Note: the PDK is modified. The flow below ran on ASAP7 with modified .lib files, in which the cells' delays, pin capacitances and power were randomly rescaled. The results are therefore not those of the original ASAP7. The other PDK files (.lef, .gds, wire RC) are unchanged.

`config.mk`:
```
export PLATFORM = asap7
export DESIGN_NAME = bcd_timer_encoder
export DESIGN_NICKNAME = d
export VERILOG_FILES = /design/src/rtl/bcd_timer_encoder_pkg.sv /design/src/rtl/bcd_timer_encoder_digit.sv /design/src/rtl/bcd_timer_encoder.sv
export SDC_FILE = /design/constraint.sdc
export NUM_CORES = 1
export LEC_CHECK = 0
export BC_NLDM_LIB_FILES = /design/modified/asap7sc7p5t_AO_RVT_FF_nldm_211120.lib /design/modified/asap7sc7p5t_INVBUF_RVT_FF_nldm_220122.lib /design/modified/asap7sc7p5t_OA_RVT_FF_nldm_211120.lib /design/modified/asap7sc7p5t_SIMPLE_RVT_FF_nldm_211120.lib /design/modified/asap7sc7p5t_SEQ_RVT_FF_nldm_220123.lib
export BUFFER_PORTS_ARGS = -buffer_cell BUFx2_ASAP7_75t_R
export CAP_MARGIN = 20
export CORE_MARGIN = 2
export CORE_UTILIZATION = 55
export CORNER = BC
export DETAILED_ROUTE_END_ITERATION = 10
export GPL_TIMING_DRIVEN = 0
export PLACE_DENSITY = 0.83
export SYNTH_ARGS = -nofsm -noshare
export SYNTH_HDL_FRONTEND = slang
export SYNTH_SLANG_ARGS = --single-unit
```
`constraint.sdc`:
```
# times in ps, capacitances in fF
create_clock -name clk -period 518 [get_ports clk]
set_clock_uncertainty 10 [all_clocks]
set_input_delay 25.9 -clock clk [delete_from_list [all_inputs] [get_ports clk]]
set_output_delay 25.9 -clock clk [all_outputs]
set_load 2 [all_outputs]
```
`src/rtl/bcd_timer_encoder_pkg.sv`:
```
// Shared types and helpers for the VFSD reaction-timer datapath.
//   timer_state_t : start/stop FSM encoding (IDLE, RUN, HOLD, OVF)
//   bcd_digit_t   : one BCD digit, legal range 0..BCD_MAX
//   calc_div      : clock cycles per count tick (freq / tick rate)
package vfsd_pkg;

    typedef enum logic [1:0] {
        IDLE,
        RUN,
        HOLD,
        OVF
    } timer_state_t;

    typedef logic [3:0] bcd_digit_t;

    localparam bcd_digit_t BCD_MAX = 4'd9;

    // A zero tick rate returns 0 so the caller's DIV >= 2 check rejects it.
    function automatic int unsigned calc_div(input int unsigned freq, input int unsigned tick);
        return (tick == 0) ? 0 : freq / tick;
    endfunction

endpackage

```
`src/rtl/bcd_timer_encoder_digit.sv`:
```
// One registered BCD digit of the elapsed-time counter.
//   clk       : system clock, rising edge
//   reset     : asynchronous active-low reset, digit -> 0
//   clr       : synchronous clear (wins over inc)
//   inc       : advance digit by one, 9 wraps to 0
//   digit     : current digit value (0..9)
//   carry_out : combinational, inc while digit is 9 (feeds next digit's inc)
module bcd_digit_counter
    import vfsd_pkg::*;
(
    input  logic       clk,
    input  logic       reset,
    input  logic       clr,
    input  logic       inc,
    output bcd_digit_t digit,
    output logic       carry_out
);

    bcd_digit_t digit_q;
    bcd_digit_t digit_d;

    always_comb begin
        digit_d = digit_q;
        if (clr) begin
            digit_d = '0;
        end else if (inc) begin
            digit_d = (digit_q == BCD_MAX) ? '0 : digit_q + 4'd1;
        end
    end

    always_ff @(posedge clk or negedge reset) begin
        if (!reset) begin
            digit_q <= '0;
        end else begin
            digit_q <= digit_d;
        end
    end

    assign digit     = digit_q;
    assign carry_out = inc & (digit_q == BCD_MAX);

endmodule

```
`src/rtl/bcd_timer_encoder.sv`:
```
// 4-digit BCD elapsed-time counter with start/stop FSM. Counts prescaled
// ticks while running, saturates at 9999 and reports overflow.
//   clk      : system clock, rising edge
//   reset    : asynchronous active-low reset
//   start    : one-cycle pulse, clear digits and begin timing
//   stop     : one-cycle pulse, freeze count
//   cont_3..0: BCD digits, thousands..units
//   arm      : 1 while display should follow digits (RUN/HOLD/OVF)
//   running  : 1 in RUN
//   overflow : 1 in OVF
module bcd_timer_encoder
    import vfsd_pkg::*;
#(
    parameter int unsigned CLK_FREQ_HZ = 50_000_000,
    parameter int unsigned TICK_HZ     = 1_000
) (
    input  logic       clk,
    input  logic       reset,
    input  logic       start,
    input  logic       stop,
    output logic [3:0] cont_3,
    output logic [3:0] cont_2,
    output logic [3:0] cont_1,
    output logic [3:0] cont_0,
    output logic       arm,
    output logic       running,
    output logic       overflow
);

    localparam int unsigned DIV = calc_div(CLK_FREQ_HZ, TICK_HZ);
    localparam int unsigned PW  = (DIV < 2) ? 1 : $clog2(DIV);
    localparam logic [PW-1:0] PRE_LAST = PW'(DIV - 1);

    if (DIV < 2) begin : g_div_check
        $error("bcd_timer_encoder: CLK_FREQ_HZ/TICK_HZ must be at least 2");
    end

    timer_state_t  state_q;
    logic          arm_q;
    logic          running_q;
    logic          overflow_q;
    logic [PW-1:0] pre_q;
    logic [PW-1:0] pre_d;

    bcd_digit_t    digit [4];
    logic [3:0]    carry;
    logic [3:0]    inc;
    logic          tick;
    logic          saturated;
    logic          clr;
    logic          ovf_evt;

    assign tick      = (state_q == RUN) && (pre_q == PRE_LAST);
    assign saturated = (digit[0] == BCD_MAX) && (digit[1] == BCD_MAX) &&
                       (digit[2] == BCD_MAX) && (digit[3] == BCD_MAX);
    assign clr       = start && (state_q != RUN);

    // Gating the chain input at 9999 is what holds the digits saturated.
    // The terminal carry is folded into the overflow condition so that any
    // carry escaping the top digit still forces OVF rather than a silent wrap.
    assign inc[0]  = tick && !saturated;
    assign inc[1]  = carry[0];
    assign inc[2]  = carry[1];
    assign inc[3]  = carry[2];
    assign ovf_evt = (tick && saturated) || carry[3];

    for (genvar g = 0; g < 4; g++) begin : g_digit
        bcd_digit_counter u_digit (
            .clk       (clk),
            .reset     (reset),
            .clr       (clr),
            .inc       (inc[g]),
            .digit     (digit[g]),
            .carry_out (carry[g])
        );
    end

    always_comb begin
        pre_d = pre_q;
        if (state_q == RUN) begin
            pre_d = tick ? '0 : pre_q + PW'(1);
        end else if (clr) begin
            pre_d = '0;
        end
    end

    always_ff @(posedge clk or negedge reset) begin
        if (!reset) begin
            pre_q <= '0;
        end else begin
            pre_q <= pre_d;
        end
    end

    // Stop is checked before overflow so a stop landing on the 9999 tick
    // ends in HOLD with the saturated value.
    always_ff @(posedge clk or negedge reset) begin
        if (!reset) begin
            state_q    <= IDLE;
            arm_q      <= 1'b0;
            running_q  <= 1'b0;
            overflow_q <= 1'b0;
        end else begin
            case (state_q)
                IDLE, HOLD, OVF: begin
                    if (start) begin
                        state_q    <= RUN;
                        arm_q      <= 1'b1;
                        running_q  <= 1'b1;
                        overflow_q <= 1'b0;
                    end
                end
                RUN: begin
                    if (stop) begin
                        state_q   <= HOLD;
                        running_q <= 1'b0;
                    end else if (ovf_evt) begin
                        state_q    <= OVF;
                        running_q  <= 1'b0;
                        overflow_q <= 1'b1;
                    end
                end
                default: begin
                    state_q    <= IDLE;
                    arm_q      <= 1'b0;
                    running_q  <= 1'b0;
                    overflow_q <= 1'b0;
                end
            endcase
        end
    end

    assign cont_3   = digit[3];
    assign cont_2   = digit[2];
    assign cont_1   = digit[1];
    assign cont_0   = digit[0];
    assign arm      = arm_q;
    assign running  = running_q;
    assign overflow = overflow_q;

endmodule
```
`asap7_excerpts/config.mk`:
```
# Some lines of asap7/config.mk
# A value set with ?= is a default, which the design's own settings replace.
export DONT_USE_CELLS          = *x1p*_ASAP7* *xp*_ASAP7*
export DONT_USE_CELLS          += SDF* ICG*
export MIN_ROUTING_LAYER       ?= M2
export MIN_CLK_ROUTING_LAYER   ?= M4
export MAX_ROUTING_LAYER       ?= M7
```
`asap7_excerpts/tech.lef`:
```
# Some lines of asap7/lef/asap7_tech_1x_201209.lef
LAYER M1
  TYPE ROUTING ;
  DIRECTION VERTICAL ;
  PITCH 0.036 ;
  WIDTH 0.018 ;
END M1
LAYER M2
  TYPE ROUTING ;
  DIRECTION HORIZONTAL ;
  WIDTH 0.018 ;
  PITCH 0.045 0.036 ;
END M2
LAYER M3
  TYPE ROUTING ;
  DIRECTION VERTICAL ;
  PITCH 0.036 ;
  WIDTH 0.018 ;
END M3
LAYER M4
  TYPE ROUTING ;
  DIRECTION HORIZONTAL ;
  PITCH 0.048 ;
  WIDTH 0.024 ;
END M4
LAYER M5
  TYPE ROUTING ;
  DIRECTION VERTICAL ;
  PITCH 0.048 ;
  WIDTH 0.024 ;
END M5
LAYER M6
  TYPE ROUTING ;
  DIRECTION HORIZONTAL ;
  PITCH 0.064 ;
  WIDTH 0.032 ;
END M6
LAYER M7
  TYPE ROUTING ;
  DIRECTION VERTICAL ;
  PITCH 0.064 ;
  WIDTH 0.032 ;
  TYPE ROUTING ;
  DIRECTION VERTICAL ;
END M7
# Some lines of asap7/lef/asap7sc7p5t_28_R_1x_220121a.lef
SITE asap7sc7p5t
  CLASS CORE ;
  SIZE 0.054 BY 0.270 ;
END asap7sc7p5t
```
`asap7_excerpts/setRC.tcl`:
```
# Some lines of asap7/setRC.tcl
# Resistance in kohm and capacitance in fF, per um of wire. Final timing uses extracted values instead.
set_layer_rc -layer M2 -resistance 4.62311E-02 -capacitance 1.84542E-01
set_layer_rc -layer M3 -resistance 3.63251E-02 -capacitance 1.53955E-01
set_layer_rc -layer M4 -resistance 2.03083E-02 -capacitance 1.89434E-01
set_layer_rc -layer M5 -resistance 1.93005E-02 -capacitance 1.71593E-01
set_layer_rc -layer M6 -resistance 1.18619E-02 -capacitance 1.76146E-01
set_layer_rc -layer M7 -resistance 1.25311E-02 -capacitance 1.47030E-01
set_wire_rc -signal -resistance 3.23151E-02 -capacitance 1.73323E-01
set_wire_rc -clock -resistance 5.13971E-02 -capacitance 1.44549E-01
```
`asap7_excerpts/modified/cells.lib`:
```
/* modified .lib: these are not the original PDK's values */
/* Excerpt of the modified library that the flow read. Cells: for some kinds of gate, the type with
   the most instances after synthesis. It also covers part of the worst setup path after layout.
   Some of that path's arcs have their delay table, with only the index points near the path's slews
   and loads. The other tables are samples, cut to their first index points. All files have the
   units and conditions of the first. Everything else is left out. */
/* /design/modified/asap7sc7p5t_AO_RVT_FF_nldm_211120.lib (modified) */
library (asap7sc7p5t_AO_RVT_FF_nldm_211120) {
  delay_model : table_lookup;
  capacitive_load_unit (1,ff);
  leakage_power_unit : "1pW";
  time_unit : "1ps";
  voltage_unit : "1V";
  input_threshold_pct_fall : 50;
  input_threshold_pct_rise : 50;
  nom_voltage : 0.77;
  output_threshold_pct_fall : 50;
  output_threshold_pct_rise : 50;
  slew_lower_threshold_pct_fall : 10;
  slew_lower_threshold_pct_rise : 10;
  slew_upper_threshold_pct_fall : 90;
  slew_upper_threshold_pct_rise : 90;
  lu_table_template (delay_template_7x7_x1) {
    variable_1 : input_net_transition;
    variable_2 : total_output_net_capacitance;
  }
  power_lut_template (power_template_7x7_x1) {
    variable_1 : input_transition_time;
    variable_2 : total_output_net_capacitance;
  }
  cell (AO21x1_ASAP7_75t_R) {
    area : 0.08748;
    leakage_power () {
      value : 72.9934;
    }
    pin (Y) {
      direction : output;
      function : "(A1 * A2) + (B)";
      timing () {
        related_pin : "A1";
        timing_sense : positive_unate;
        timing_type : combinational;
        cell_rise (delay_template_7x7_x1) {
          index_1 ("5, 10, 20");
          index_2 ("0.72, 1.44, 2.88");
          values ( \
            "11.3211, 13.4096, 17.1504", \
            "12.1272, 14.2191, 17.9549", \
            "13.4618, 15.592, 19.3676" \
          );
        }
      }
      internal_power () {
        related_pin : "B";
        when : "(!A1 * !A2)";
        rise_power (power_template_7x7_x1) {
          index_1 ("5, 10");
          index_2 ("0.72, 1.44");
          values ( \
            "0.23667, 0.247804", \
            "0.225306, 0.234468" \
          );
        }
      }
    }
    pin (A1) {
      direction : input;
      capacitance : 0.520807;
    }
    pin (A2) {
      direction : input;
      capacitance : 0.532705;
    }
    pin (B) {
      direction : input;
      capacitance : 0.532949;
    }
  }
}
/* /design/modified/asap7sc7p5t_INVBUF_RVT_FF_nldm_220122.lib (modified) */
library (asap7sc7p5t_INVBUF_RVT_FF_nldm_211120) {
  lu_table_template (delay_template_7x7_x1) {
    variable_1 : input_net_transition;
    variable_2 : total_output_net_capacitance;
  }
  cell (BUFx2_ASAP7_75t_R) {
    area : 0.0729;
    leakage_power () {
      value : 66.1037;
    }
    pin (Y) {
      direction : output;
      function : "A";
      timing () {
        related_pin : "A";
        timing_sense : positive_unate;
        timing_type : combinational;
        cell_rise (delay_template_7x7_x1) {
          index_1 ("5, 10");
          index_2 ("1.44, 2.88");
          values ( \
            "11.9347, 14.0856", \
            "13.3688, 15.5142" \
          );
        }
      }
    }
    pin (A) {
      direction : input;
      capacitance : 0.571272;
    }
  }
  cell (INVx1_ASAP7_75t_R) {
    area : 0.04374;
    leakage_power () {
      value : 20.222;
    }
    pin (Y) {
      direction : output;
      function : "!A";
      timing () {
        related_pin : "A";
        timing_sense : negative_unate;
        timing_type : combinational;
        cell_rise (delay_template_7x7_x1) {
          index_1 ("5, 10, 20");
          index_2 ("0.72, 1.44, 2.88");
          values ( \
            "3.96401, 5.47127, 8.42272", \
            "5.09206, 6.75476, 9.69291", \
            "6.68848, 8.89704, 12.3772" \
          );
        }
      }
    }
    pin (A) {
      direction : input;
      capacitance : 0.738413;
    }
  }
}
/* /design/modified/asap7sc7p5t_OA_RVT_FF_nldm_211120.lib (modified) */
library (asap7sc7p5t_OA_RVT_FF_nldm_211120) {
  lu_table_template (delay_template_7x7_x1) {
    variable_1 : input_net_transition;
    variable_2 : total_output_net_capacitance;
  }
  power_lut_template (power_template_7x7_x1) {
    variable_1 : input_transition_time;
    variable_2 : total_output_net_capacitance;
  }
  cell (OAI21x1_ASAP7_75t_R) {
    area : 0.11664;
    leakage_power () {
      value : 86.0801;
    }
    pin (Y) {
      direction : output;
      function : "(!A1 * !A2) + (!B)";
      timing () {
        related_pin : "A1";
        timing_sense : negative_unate;
        timing_type : combinational;
        cell_rise (delay_template_7x7_x1) {
          index_1 ("5, 10");
          index_2 ("0.72, 1.44");
          values ( \
            "8.23403, 10.3032", \
            "9.85988, 11.8966" \
          );
        }
      }
      internal_power () {
        related_pin : "B";
        when : "(!A1 * A2)";
        rise_power (power_template_7x7_x1) {
          index_1 ("5, 10, 20");
          index_2 ("0.72, 1.44, 2.88");
          values ( \
            "0.869762, 0.88658, 0.909971", \
            "0.849613, 0.859761, 0.881204", \
            "0.849854, 0.857556, 0.865579" \
          );
        }
      }
    }
    pin (A1) {
      direction : input;
      capacitance : 1.17725;
    }
    pin (A2) {
      direction : input;
      capacitance : 1.02497;
    }
    pin (B) {
      direction : input;
      capacitance : 1.30995;
    }
  }
}
/* /design/modified/asap7sc7p5t_SIMPLE_RVT_FF_nldm_211120.lib (modified) */
library (asap7sc7p5t_SIMPLE_RVT_FF_nldm_250407) {
  lu_table_template (delay_template_7x7) {
    variable_1 : input_net_transition;
    variable_2 : total_output_net_capacitance;
  }
  cell (AND2x2_ASAP7_75t_R) {
    area : 0.08748;
    pin (Y) {
      direction : output;
      function : "(A * B)";
      timing () {
        related_pin : "B";
        timing_sense : positive_unate;
        timing_type : combinational;
        cell_rise (delay_template_7x7) {
          index_1 ("5, 10, 20");
          index_2 ("1.44, 2.88, 5.76");
          values ( \
            "12.9518, 15.187, 19.0301", \
            "14.2466, 16.472, 20.3271", \
            "16.6199, 18.8441, 22.7174" \
          );
        }
      }
    }
    pin (A) {
      direction : input;
      capacitance : 0.599459;
    }
    pin (B) {
      direction : input;
      capacitance : 0.611632;
    }
  }
  cell (AND3x1_ASAP7_75t_R) {
    area : 0.08748;
    cell_leakage_power : 61.2582;
    leakage_power () {
      value : 61.2582;
    }
    pin (Y) {
      direction : output;
      function : "(A * B * C)";
    }
    pin (A) {
      direction : input;
      capacitance : 0.692521;
    }
    pin (B) {
      direction : input;
      capacitance : 0.649194;
    }
    pin (C) {
      direction : input;
      capacitance : 0.684142;
    }
  }
  cell (NAND2x1_ASAP7_75t_R) {
    area : 0.08748;
    cell_leakage_power : 54.0369;
    leakage_power () {
      value : 54.0369;
    }
    pin (Y) {
      direction : output;
      function : "(!A) + (!B)";
      timing () {
        related_pin : "A";
        timing_sense : negative_unate;
        timing_type : combinational;
        cell_rise (delay_template_7x7) {
          index_1 ("5, 10, 20");
          index_2 ("0.72, 1.44");
          values ( \
            "10.8569, 13.6601", \
            "13.1516, 15.9715", \
            "17.212, 20.5673" \
          );
        }
      }
    }
    pin (A) {
      direction : input;
      capacitance : 1.03582;
    }
    pin (B) {
      direction : input;
      capacitance : 1.03733;
    }
  }
  cell (NOR2x1_ASAP7_75t_R) {
    area : 0.08748;
    cell_leakage_power : 46.3316;
    leakage_power () {
      value : 46.3316;
    }
    pin (Y) {
      direction : output;
      function : "(!A * !B)";
      timing () {
        related_pin : "A";
        timing_sense : negative_unate;
        timing_type : combinational;
        cell_rise (delay_template_7x7) {
          index_1 ("5, 10, 20");
          index_2 ("0.72, 1.44, 2.88");
          values ( \
            "7.96274, 10.1797, 14.5158", \
            "9.39302, 11.6807, 16.0385", \
            "11.2357, 13.9633, 18.8055" \
          );
        }
      }
    }
    pin (A) {
      direction : input;
      capacitance : 1.05676;
    }
    pin (B) {
      direction : input;
      capacitance : 1.07106;
    }
  }
  cell (OR3x1_ASAP7_75t_R) {
    area : 0.08748;
    cell_leakage_power : 91.7364;
    leakage_power () {
      value : 91.7364;
    }
    pin (Y) {
      direction : output;
      function : "(A) + (B) + (C)";
    }
    pin (A) {
      direction : input;
      capacitance : 0.830193;
    }
    pin (B) {
      direction : input;
      capacitance : 0.778747;
    }
    pin (C) {
      direction : input;
      capacitance : 0.82076;
    }
  }
  cell (OR4x1_ASAP7_75t_R) {
    area : 0.10206;
    pin (Y) {
      direction : output;
      function : "(A) + (B) + (C) + (D)";
      timing () {
        related_pin : "C";
        timing_sense : positive_unate;
        timing_type : combinational;
        cell_fall (delay_template_7x7) {
          index_1 ("10, 20, 40");
          index_2 ("0.72, 1.44, 2.88");
          values ( \
            "28.7539, 31.9386, 37.1664", \
            "30.7153, 33.896, 39.1241", \
            "34.0177, 37.3186, 42.6122" \
          );
        }
      }
    }
    pin (A) {
      direction : input;
      capacitance : 0.834301;
    }
    pin (B) {
      direction : input;
      capacitance : 0.779329;
    }
    pin (C) {
      direction : input;
      capacitance : 0.777664;
    }
    pin (D) {
      direction : input;
      capacitance : 0.800663;
    }
  }
  cell (OR4x2_ASAP7_75t_R) {
    area : 0.11664;
    pin (Y) {
      direction : output;
      function : "(A) + (B) + (C) + (D)";
      timing () {
        related_pin : "B";
        timing_sense : positive_unate;
        timing_type : combinational;
        cell_fall (delay_template_7x7) {
          index_1 ("40, 80");
          index_2 ("5.76, 11.52, 23.04");
          values ( \
            "50.9391, 60.5178, 76.9781", \
            "59.1496, 68.9009, 85.5787" \
          );
        }
      }
      timing () {
        related_pin : "D";
        timing_sense : positive_unate;
        timing_type : combinational;
        cell_fall (delay_template_7x7) {
          index_1 ("20, 40");
          index_2 ("2.88, 5.76, 11.52");
          values ( \
            "41.2411, 47.0618, 56.6002", \
            "44.1638, 49.9902, 59.5438" \
          );
        }
      }
    }
    pin (A) {
      direction : input;
      capacitance : 0.83433;
    }
    pin (B) {
      direction : input;
      capacitance : 0.779742;
    }
    pin (C) {
      direction : input;
      capacitance : 0.776837;
    }
    pin (D) {
      direction : input;
      capacitance : 0.799738;
    }
  }
  cell (TIEHIx1_ASAP7_75t_R) {
    area : 0.04374;
    cell_leakage_power : 0.544853;
    leakage_power () {
      value : 0.544853;
    }
    pin (H) {
      direction : output;
      function : "1";
    }
  }
  cell (XNOR2x2_ASAP7_75t_R) {
    area : 0.16038;
    cell_leakage_power : 174.432;
    leakage_power () {
      value : 174.432;
    }
    pin (Y) {
      direction : output;
      function : "(A * B) + (!A * !B)";
    }
    pin (A) {
      direction : input;
      capacitance : 1.04977;
    }
    pin (B) {
      direction : input;
      capacitance : 0.98391;
    }
  }
  cell (XOR2x2_ASAP7_75t_R) {
    area : 0.16038;
    pin (Y) {
      direction : output;
      function : "(A * !B) + (!A * B)";
      timing () {
        related_pin : "B";
        timing_sense : non_unate;
        timing_type : combinational;
        cell_rise (delay_template_7x7) {
          index_1 ("5, 10, 20, 40");
          index_2 ("1.44, 2.88, 5.76");
          values ( \
            "24.469, 27.1657, 31.7805", \
            "26.1539, 28.8583, 33.4615", \
            "29.2029, 31.905, 36.5105", \
            "33.7645, 36.4546, 41.0542" \
          );
        }
      }
    }
    pin (A) {
      direction : input;
      capacitance : 0.965951;
    }
    pin (B) {
      direction : input;
      capacitance : 1.04929;
    }
  }
}
/* /design/modified/asap7sc7p5t_SEQ_RVT_FF_nldm_220123.lib (modified) */
library (asap7sc7p5t_SEQ_RVT_FF_nldm_220123) {
  lu_table_template (delay_template_7x7) {
    variable_1 : input_net_transition;
    variable_2 : total_output_net_capacitance;
  }
  power_lut_template (passive_power_template_7x1) {
    variable_1 : input_transition_time;
  }
  cell (DFFASRHQNx1_ASAP7_75t_R) {
    area : 0.37908;
    leakage_power () {
      value : 144.91;
    }
    pin (QN) {
      direction : output;
      function : "IQN";
      timing () {
        related_pin : "CLK";
        timing_sense : non_unate;
        timing_type : rising_edge;
        cell_fall (delay_template_7x7) {
          index_1 ("10, 20, 40, 80");
          index_2 ("2.88, 5.76");
          values ( \
            "52.641, 63.1381", \
            "55.698, 66.1957", \
            "60.208, 70.7142", \
            "66.2159, 76.7173" \
          );
        }
      }
    }
    pin (CLK) {
      direction : input;
      capacitance : 0.437742;
      internal_power () {
        when : "(!D * !RESETN * !SETN * !QN)";
        rise_power (passive_power_template_7x1) {
          index_1 ("5, 10");
          values ( \
            "0.391365, 0.385702" \
          );
        }
      }
    }
    pin (D) {
      direction : input;
      capacitance : 0.542383;
    }
    pin (RESETN) {
      direction : input;
      capacitance : 0.698531;
    }
    pin (SETN) {
      direction : input;
      capacitance : 1.01308;
    }
    ff (IQN,IQNN) {
      clear : "!SETN";
      clocked_on : "CLK";
      next_state : "!D";
      preset : "!RESETN";
    }
  }
}
```
(results with the modified .lib)
Use of the excerpt's cells after synthesis
Cells by type: DFFASRHQNx1 (count 37, total area 14.026 sq um); INVx1 (count 27, total area 1.181 sq um); AO21x1 (count 24, total area 2.100 sq um); OR3x1 (count 15, total area 1.312 sq um); OAI21x1 (count 14, total area 1.633 sq um); OR4x1 (count 12, total area 1.225 sq um); AND3x1 (count 12, total area 1.050 sq um); BUFx2 (count 9, total area 0.656 sq um); NOR2x1 (count 8, total area 0.700 sq um); NAND2x1 (count 7, total area 0.612 sq um); AND2x2 (count 6, total area 0.525 sq um); OR4x2 (count 5, total area 0.583 sq um); XNOR2x2 (count 2, total area 0.321 sq um); XOR2x2 (count 2, total area 0.321 sq um); TIEHIx1 (count 1, total area 0.044 sq um); other types (24) (count 56, total area 6.590 sq um); all cells (count 237, total area 32.878 sq um).

Worst setup path after layout, arc by arc
Extracted parasitics: loads include the wires, and delays are computed at the effective capacitance, not at the whole load.

Kind: register to register. Launch clock arrival: 34.7 ps.

Arc by arc: DFFASRHQNx1 (arc CLK -> QN, edges rise -> fall, wire delay to the input 0.0 ps, slew at the input 22.4 ps, fanout 5, output load 4.86 fF, cell delay 63.2 ps); OR4x2 (arc B -> Y, edges fall -> fall, wire delay to the input 0.5 ps, slew at the input 42.0 ps, fanout 7, output load 6.39 fF, cell delay 52.0 ps); OR4x2 (arc D -> Y, edges fall -> fall, wire delay to the input 0.7 ps, slew at the input 29.0 ps, fanout 5, output load 4.53 fF, cell delay 45.6 ps); OR4x2 (arc D -> Y, edges fall -> fall, wire delay to the input 0.3 ps, slew at the input 23.9 ps, fanout 8, output load 7.94 fF, cell delay 50.9 ps); OR4x1 (arc C -> Y, edges fall -> fall, wire delay to the input 0.6 ps, slew at the input 33.7 ps, fanout 1, output load 1.14 fF, cell delay 34.8 ps); XOR2x2 (arc B -> Y, edges fall -> rise, wire delay to the input 0.1 ps, slew at the input 13.8 ps, fanout 1, output load 0.73 fF, cell delay 26.0 ps); AND2x2 (arc B -> Y, edges rise -> rise, wire delay to the input 0.1 ps, slew at the input 7.1 ps, fanout 1, output load 0.75 fF, cell delay 12.4 ps).

Arrival time: 322.0 ps. Required time: 529.5 ps. Path slack: 207.4 ps.

(results with the modified .lib)
==> summary.md <==
| Metric | Value |
|---|---|
| Overflow after GRT | `0` |
| Comb pwr share | `a little under half` |
| Sw power | `about 0.11 mW` |
| Status | `completed` |
| Layout area overhead | `17.56%` |
| Routed Antenna Nets | `0` |
| Tcrit/Tclk final | `about three fifths` |
| Pre-CTS setup slack | `212.2 ps` |
| Lkg Pwr | `around 17 nW` |
| Fraction of layout cells with a size suffix above 1 | `between 20% and 30%` |
| Max FO, Critical Path | `8` |
| Post-CTS Resized | `0` |
| Slowest-stage cell, CP | `DFFASRHQNx1` |
| Critical path's most frequent cell | `OR4x2` |
| Setup ws final | `207.4 ps` |
| Distinct cell type count after synthesis | `39` |
| GR M4 Demand/Resource | `1.548%` |
| Core box area | `between 50 and 60 um^2` |
| Clk slew on worst S/H paths | `between 20 and 25 ps` |
| Post-cts hold buffer count | `4` |
| Num CTS Buffers | `5` |
| M2 Use GR | `between 10% and 20%` |
| Gr usage total | `between 5 and 6%` |
| First-pass GRT wire length | `just over 1000 um` |
| Die H | `roughly 12 um` |
| H-tree depth | `2` |
| Total chip power | `around 0.33 mW` |
| Pins over their slew limit | `0` |
| Clock tree buffer depth | `2` |
| Critical Path RT | `529 ps` |
| Placed inst area | `around 38 um^2` |
| Slew @ Worst Pin | `99.89 ps` |
| Root buf cell | `BUFx2` |
| CP Cell Sequence | `OR4x2, OR4x2, OR4x2, OR4x1, XOR2x2, AND2x2` |
| Synth Cell Area | `between 30 and 40 um^2` |
| RSZ-0062 raised after global routing | `no` |
| Dominant cell type by area after synthesis | `DFFASRHQNx1` |
| Hold Path Stages | `4` |
| Vias post-DR | `2446` |
| Final Instance Area | `roughly 39 um^2` |
| Hold Crit Class | `in2reg` |
| Nets@finish | `between 300 and 400` |
| GRT busiest layer | `M3` |
| Worst Path Arrival | `between 300 and 400 ps` |
| Slowest stage delay, CP | `63 ps` |
| Startpoint of the worst hold path | `stop` |
| Sink Count | `37` |
| Die area | `about 140 um^2` |
| Synthesized instance count | `237` |
| Setup slack on the worst flop-to-flop path | `between 200 and 250 ps` |
| Setup bufs post-CTS | `0` |
| Sw Share | `between 30 and 40%` |
| Fin crit period | `around 310 ps` |
| Top post-synthesis cells by area | `DFFASRHQNx1, AO21x1, OAI21x1, OR3x1, OR4x1` |
| Max Freq | `~3200 MHz` |
| TritonCTS clock tree | `done` |
| Final hold vios | `0` |
| PortBufs | `21` |
| Die W | `11.73 um` |
| DR WL/cell | `approximately 1.7 um` |
| CP bufs+invs | `0` |
| Int Power | `~0.22 mW` |
| First DRT Iteration DRCs | `97` |
| Cells on worst reg2reg path | `6` |
| Drt total wl | `between 600 and 700 um` |
| Drt drc | `0` |
| Final Setup Violations | `0` |
| Worst Setup Start Kind | `flop` |
| Family with the most delay on the worst path | `simple AND/OR/NAND/NOR gates` |
| Latest clock arrival within the worst-skew pair | `36 ps` |
| Routability Congestion | `0.5735` |
| Worst Setup End Kind | `flop` |
| Reg-to-reg endpoint | `pre_q[15]` |
| Max_cap viols | `0` |
| FF+latch count, synth | `37` |
| Clock power share | `between 20 and 25%` |
| Seq/Total Area, Yosys | `42.66%` |
| Layout fillers | `between 300 and 400` |
| Critical path class | `reg2reg` |
| Antenna cells | `0` |
| Min-Delay Endpoint | `state_q[0]` |
| Drt pass-1 iters | `3` |
| Relative slew margins | `between 60 and 70%` |
| Register share of total power | `32.5%` |
| Total negative setup slack | `0 ps` |
| HPWL Detailed | `roughly 460 um` |
| Top cell type's share of synthesized area | `approximately 43%` |
| Drt via density | `roughly 6.7` |
| GRT M3 Usage | `approximately an eighth` |
| PwrDens | `roughly 8500 nW/um^2` |
| Peak supply drop | `2422 uV` |
| Maximum number of pins on one net before global-route repair | `38` |
| Worst hold margin | `6.314 ps` |
| Syn Area/Cell | `~0.14 um^2` |
| Synth warnings | `1` |
| IO Count | `23` |
| R2r startpoint | `pre_q[1]` |
| Num rows | `28` |
| Vias in the first global route | `roughly 2200` |
| Initial Utilization | `a little under three fifths` |
[tightest hold or removal path, stage by stage]
cell,delay (ps)
BUFx2,9
BUFx2,13
BUFx2,12
AOI22x1,5
[synth_stat cells, drive strengths merged]
| library cell | count |
|---|---|
| AO32 | 4 |
| XNOR2 | 2 |
| AND2 | 6 |
| OA211 | 5 |
| AND4 | 5 |
| AND5 | 2 |
| OAI22 | 1 |
| OR3 | 17 |
| NAND2 | 8 |
| OA31 | 1 |
| OA21 | 6 |
| AO21 | 24 |
| OR2 | 5 |
| NOR3 | 1 |
| AND3 | 12 |
| NOR2 | 9 |
| AOI22 | 2 |
| TIEHI | 1 |
| NAND3 | 2 |
| BUF | 15 |
| OR4 | 17 |
| INV | 31 |
| AOI211 | 2 |
| OAI21 | 14 |
| DFFASRHQN | 37 |
| OR5 | 5 |
| XOR2 | 2 |
| AO211 | 1 |
[cell usage in the layout (no fill, tap or decap), types with 3 or more instances in the layout]
| cell | n |
|---|---|
| OR4x2 | 5 |
| TIEHIx1 | 37 |
| INVx2 | 5 |
| BUFx3 | 3 |
| OAI21x1 | 14 |
| OR5x1 | 4 |
| BUFx2 | 40 |
| NOR2x1 | 8 |
| OA211x2 | 5 |
| OR3x1 | 15 |
| DFFASRHQNx1 | 37 |
| OR4x1 | 12 |
| OA21x2 | 6 |
| AND4x1 | 4 |
| OR2x2 | 5 |
| AO32x1 | 4 |
| INVx1 | 27 |
| AND2x2 | 6 |
| AO21x1 | 24 |
| AND3x1 | 12 |
| NAND2x1 | 7 |
[logic make-up after synthesis]
kind of cell	Yosys count	share of synthesized area, %
compound gates	60	20.18
xor+xnor	4	1.951
buf+inv	46	8.293
flops	37	42.66
other cells	1	0.1330
simple gates	89	26.78
[layout make-up]
| type | count | area [um^2] | area share [%] |
|---|---|---|---|
| sequential | 37 | 14.03 | 36.29 |
| multi-input combinational | 153 | 16.08 | 41.61 |
| tap | 56 | 1.633 | 4.225 |
| tie | 37 | 1.618 | 4.187 |
| inverter | 31 | 1.414 | 3.659 |
| clock inverter | 2 | 0.1312 | 0.3395 |
| buffer | 15 | 1.312 | 3.395 |
| timing repair buffer | 26 | 1.895 | 4.904 |
| clock buffer | 6 | 0.5395 | 1.396 |
[flip-flops by register name (all words and copies together), names as in the netlist]
register / count
running: 1
arm: 1
overflow: 1
g_digit.u_digit.digit: 16
state_q: 2
pre_q: 16
[worst max-delay path by stage]
stage,slack (ps),from,endpoint,depth (start not counted)
CTS,207,pre_q[1],pre_q[15],6
global route,200,pre_q[1],pre_q[15],6
finish,207,pre_q[1],pre_q[15],6
detailed placement,212,pre_q[1],pre_q[15],6
global placement,214,pre_q[1],pre_q[15],6
floorplan,222,pre_q[1],pre_q[12],6
[routing by layer]
layer | up-vias | wire (um)
M3 | 126 | 326
M6 | 0 | 0
M1 | 941 | -
M5 | 0 | 14
M7 | - | 0
M4 | 17 | 48
M2 | 1362 | 219
[power by group through the flow]
stage | sequential (mW) | combinational (mW) | clock [mW]
after floorplan | 0.109 | 0.130 | 0
after global placement | 0.109 | 0.146 | 0
after detailed placement | 0.109 | 0.147 | 0
after CTS | 0.107 | 0.148 | 0.0738
after global routing | 0.107 | 0.154 | 0.0770
final | 0.107 | 0.149 | 0.0730
[per-stage QoR]
| step | utilization (%) | instances |
|---|---|---|
| 4_1_cts | 66.55 | 362 |
| 3_5_place_dp | 64.89 | 350 |
| 5_1_grt | 66.68 | 363 |
| 3_3_place_gp | 64.89 | 350 |
| 6_report | 66.68 | 363 |
| 2_1_floorplan | - | 273 |
Note: power is estimated with default switching activity, not from simulation.
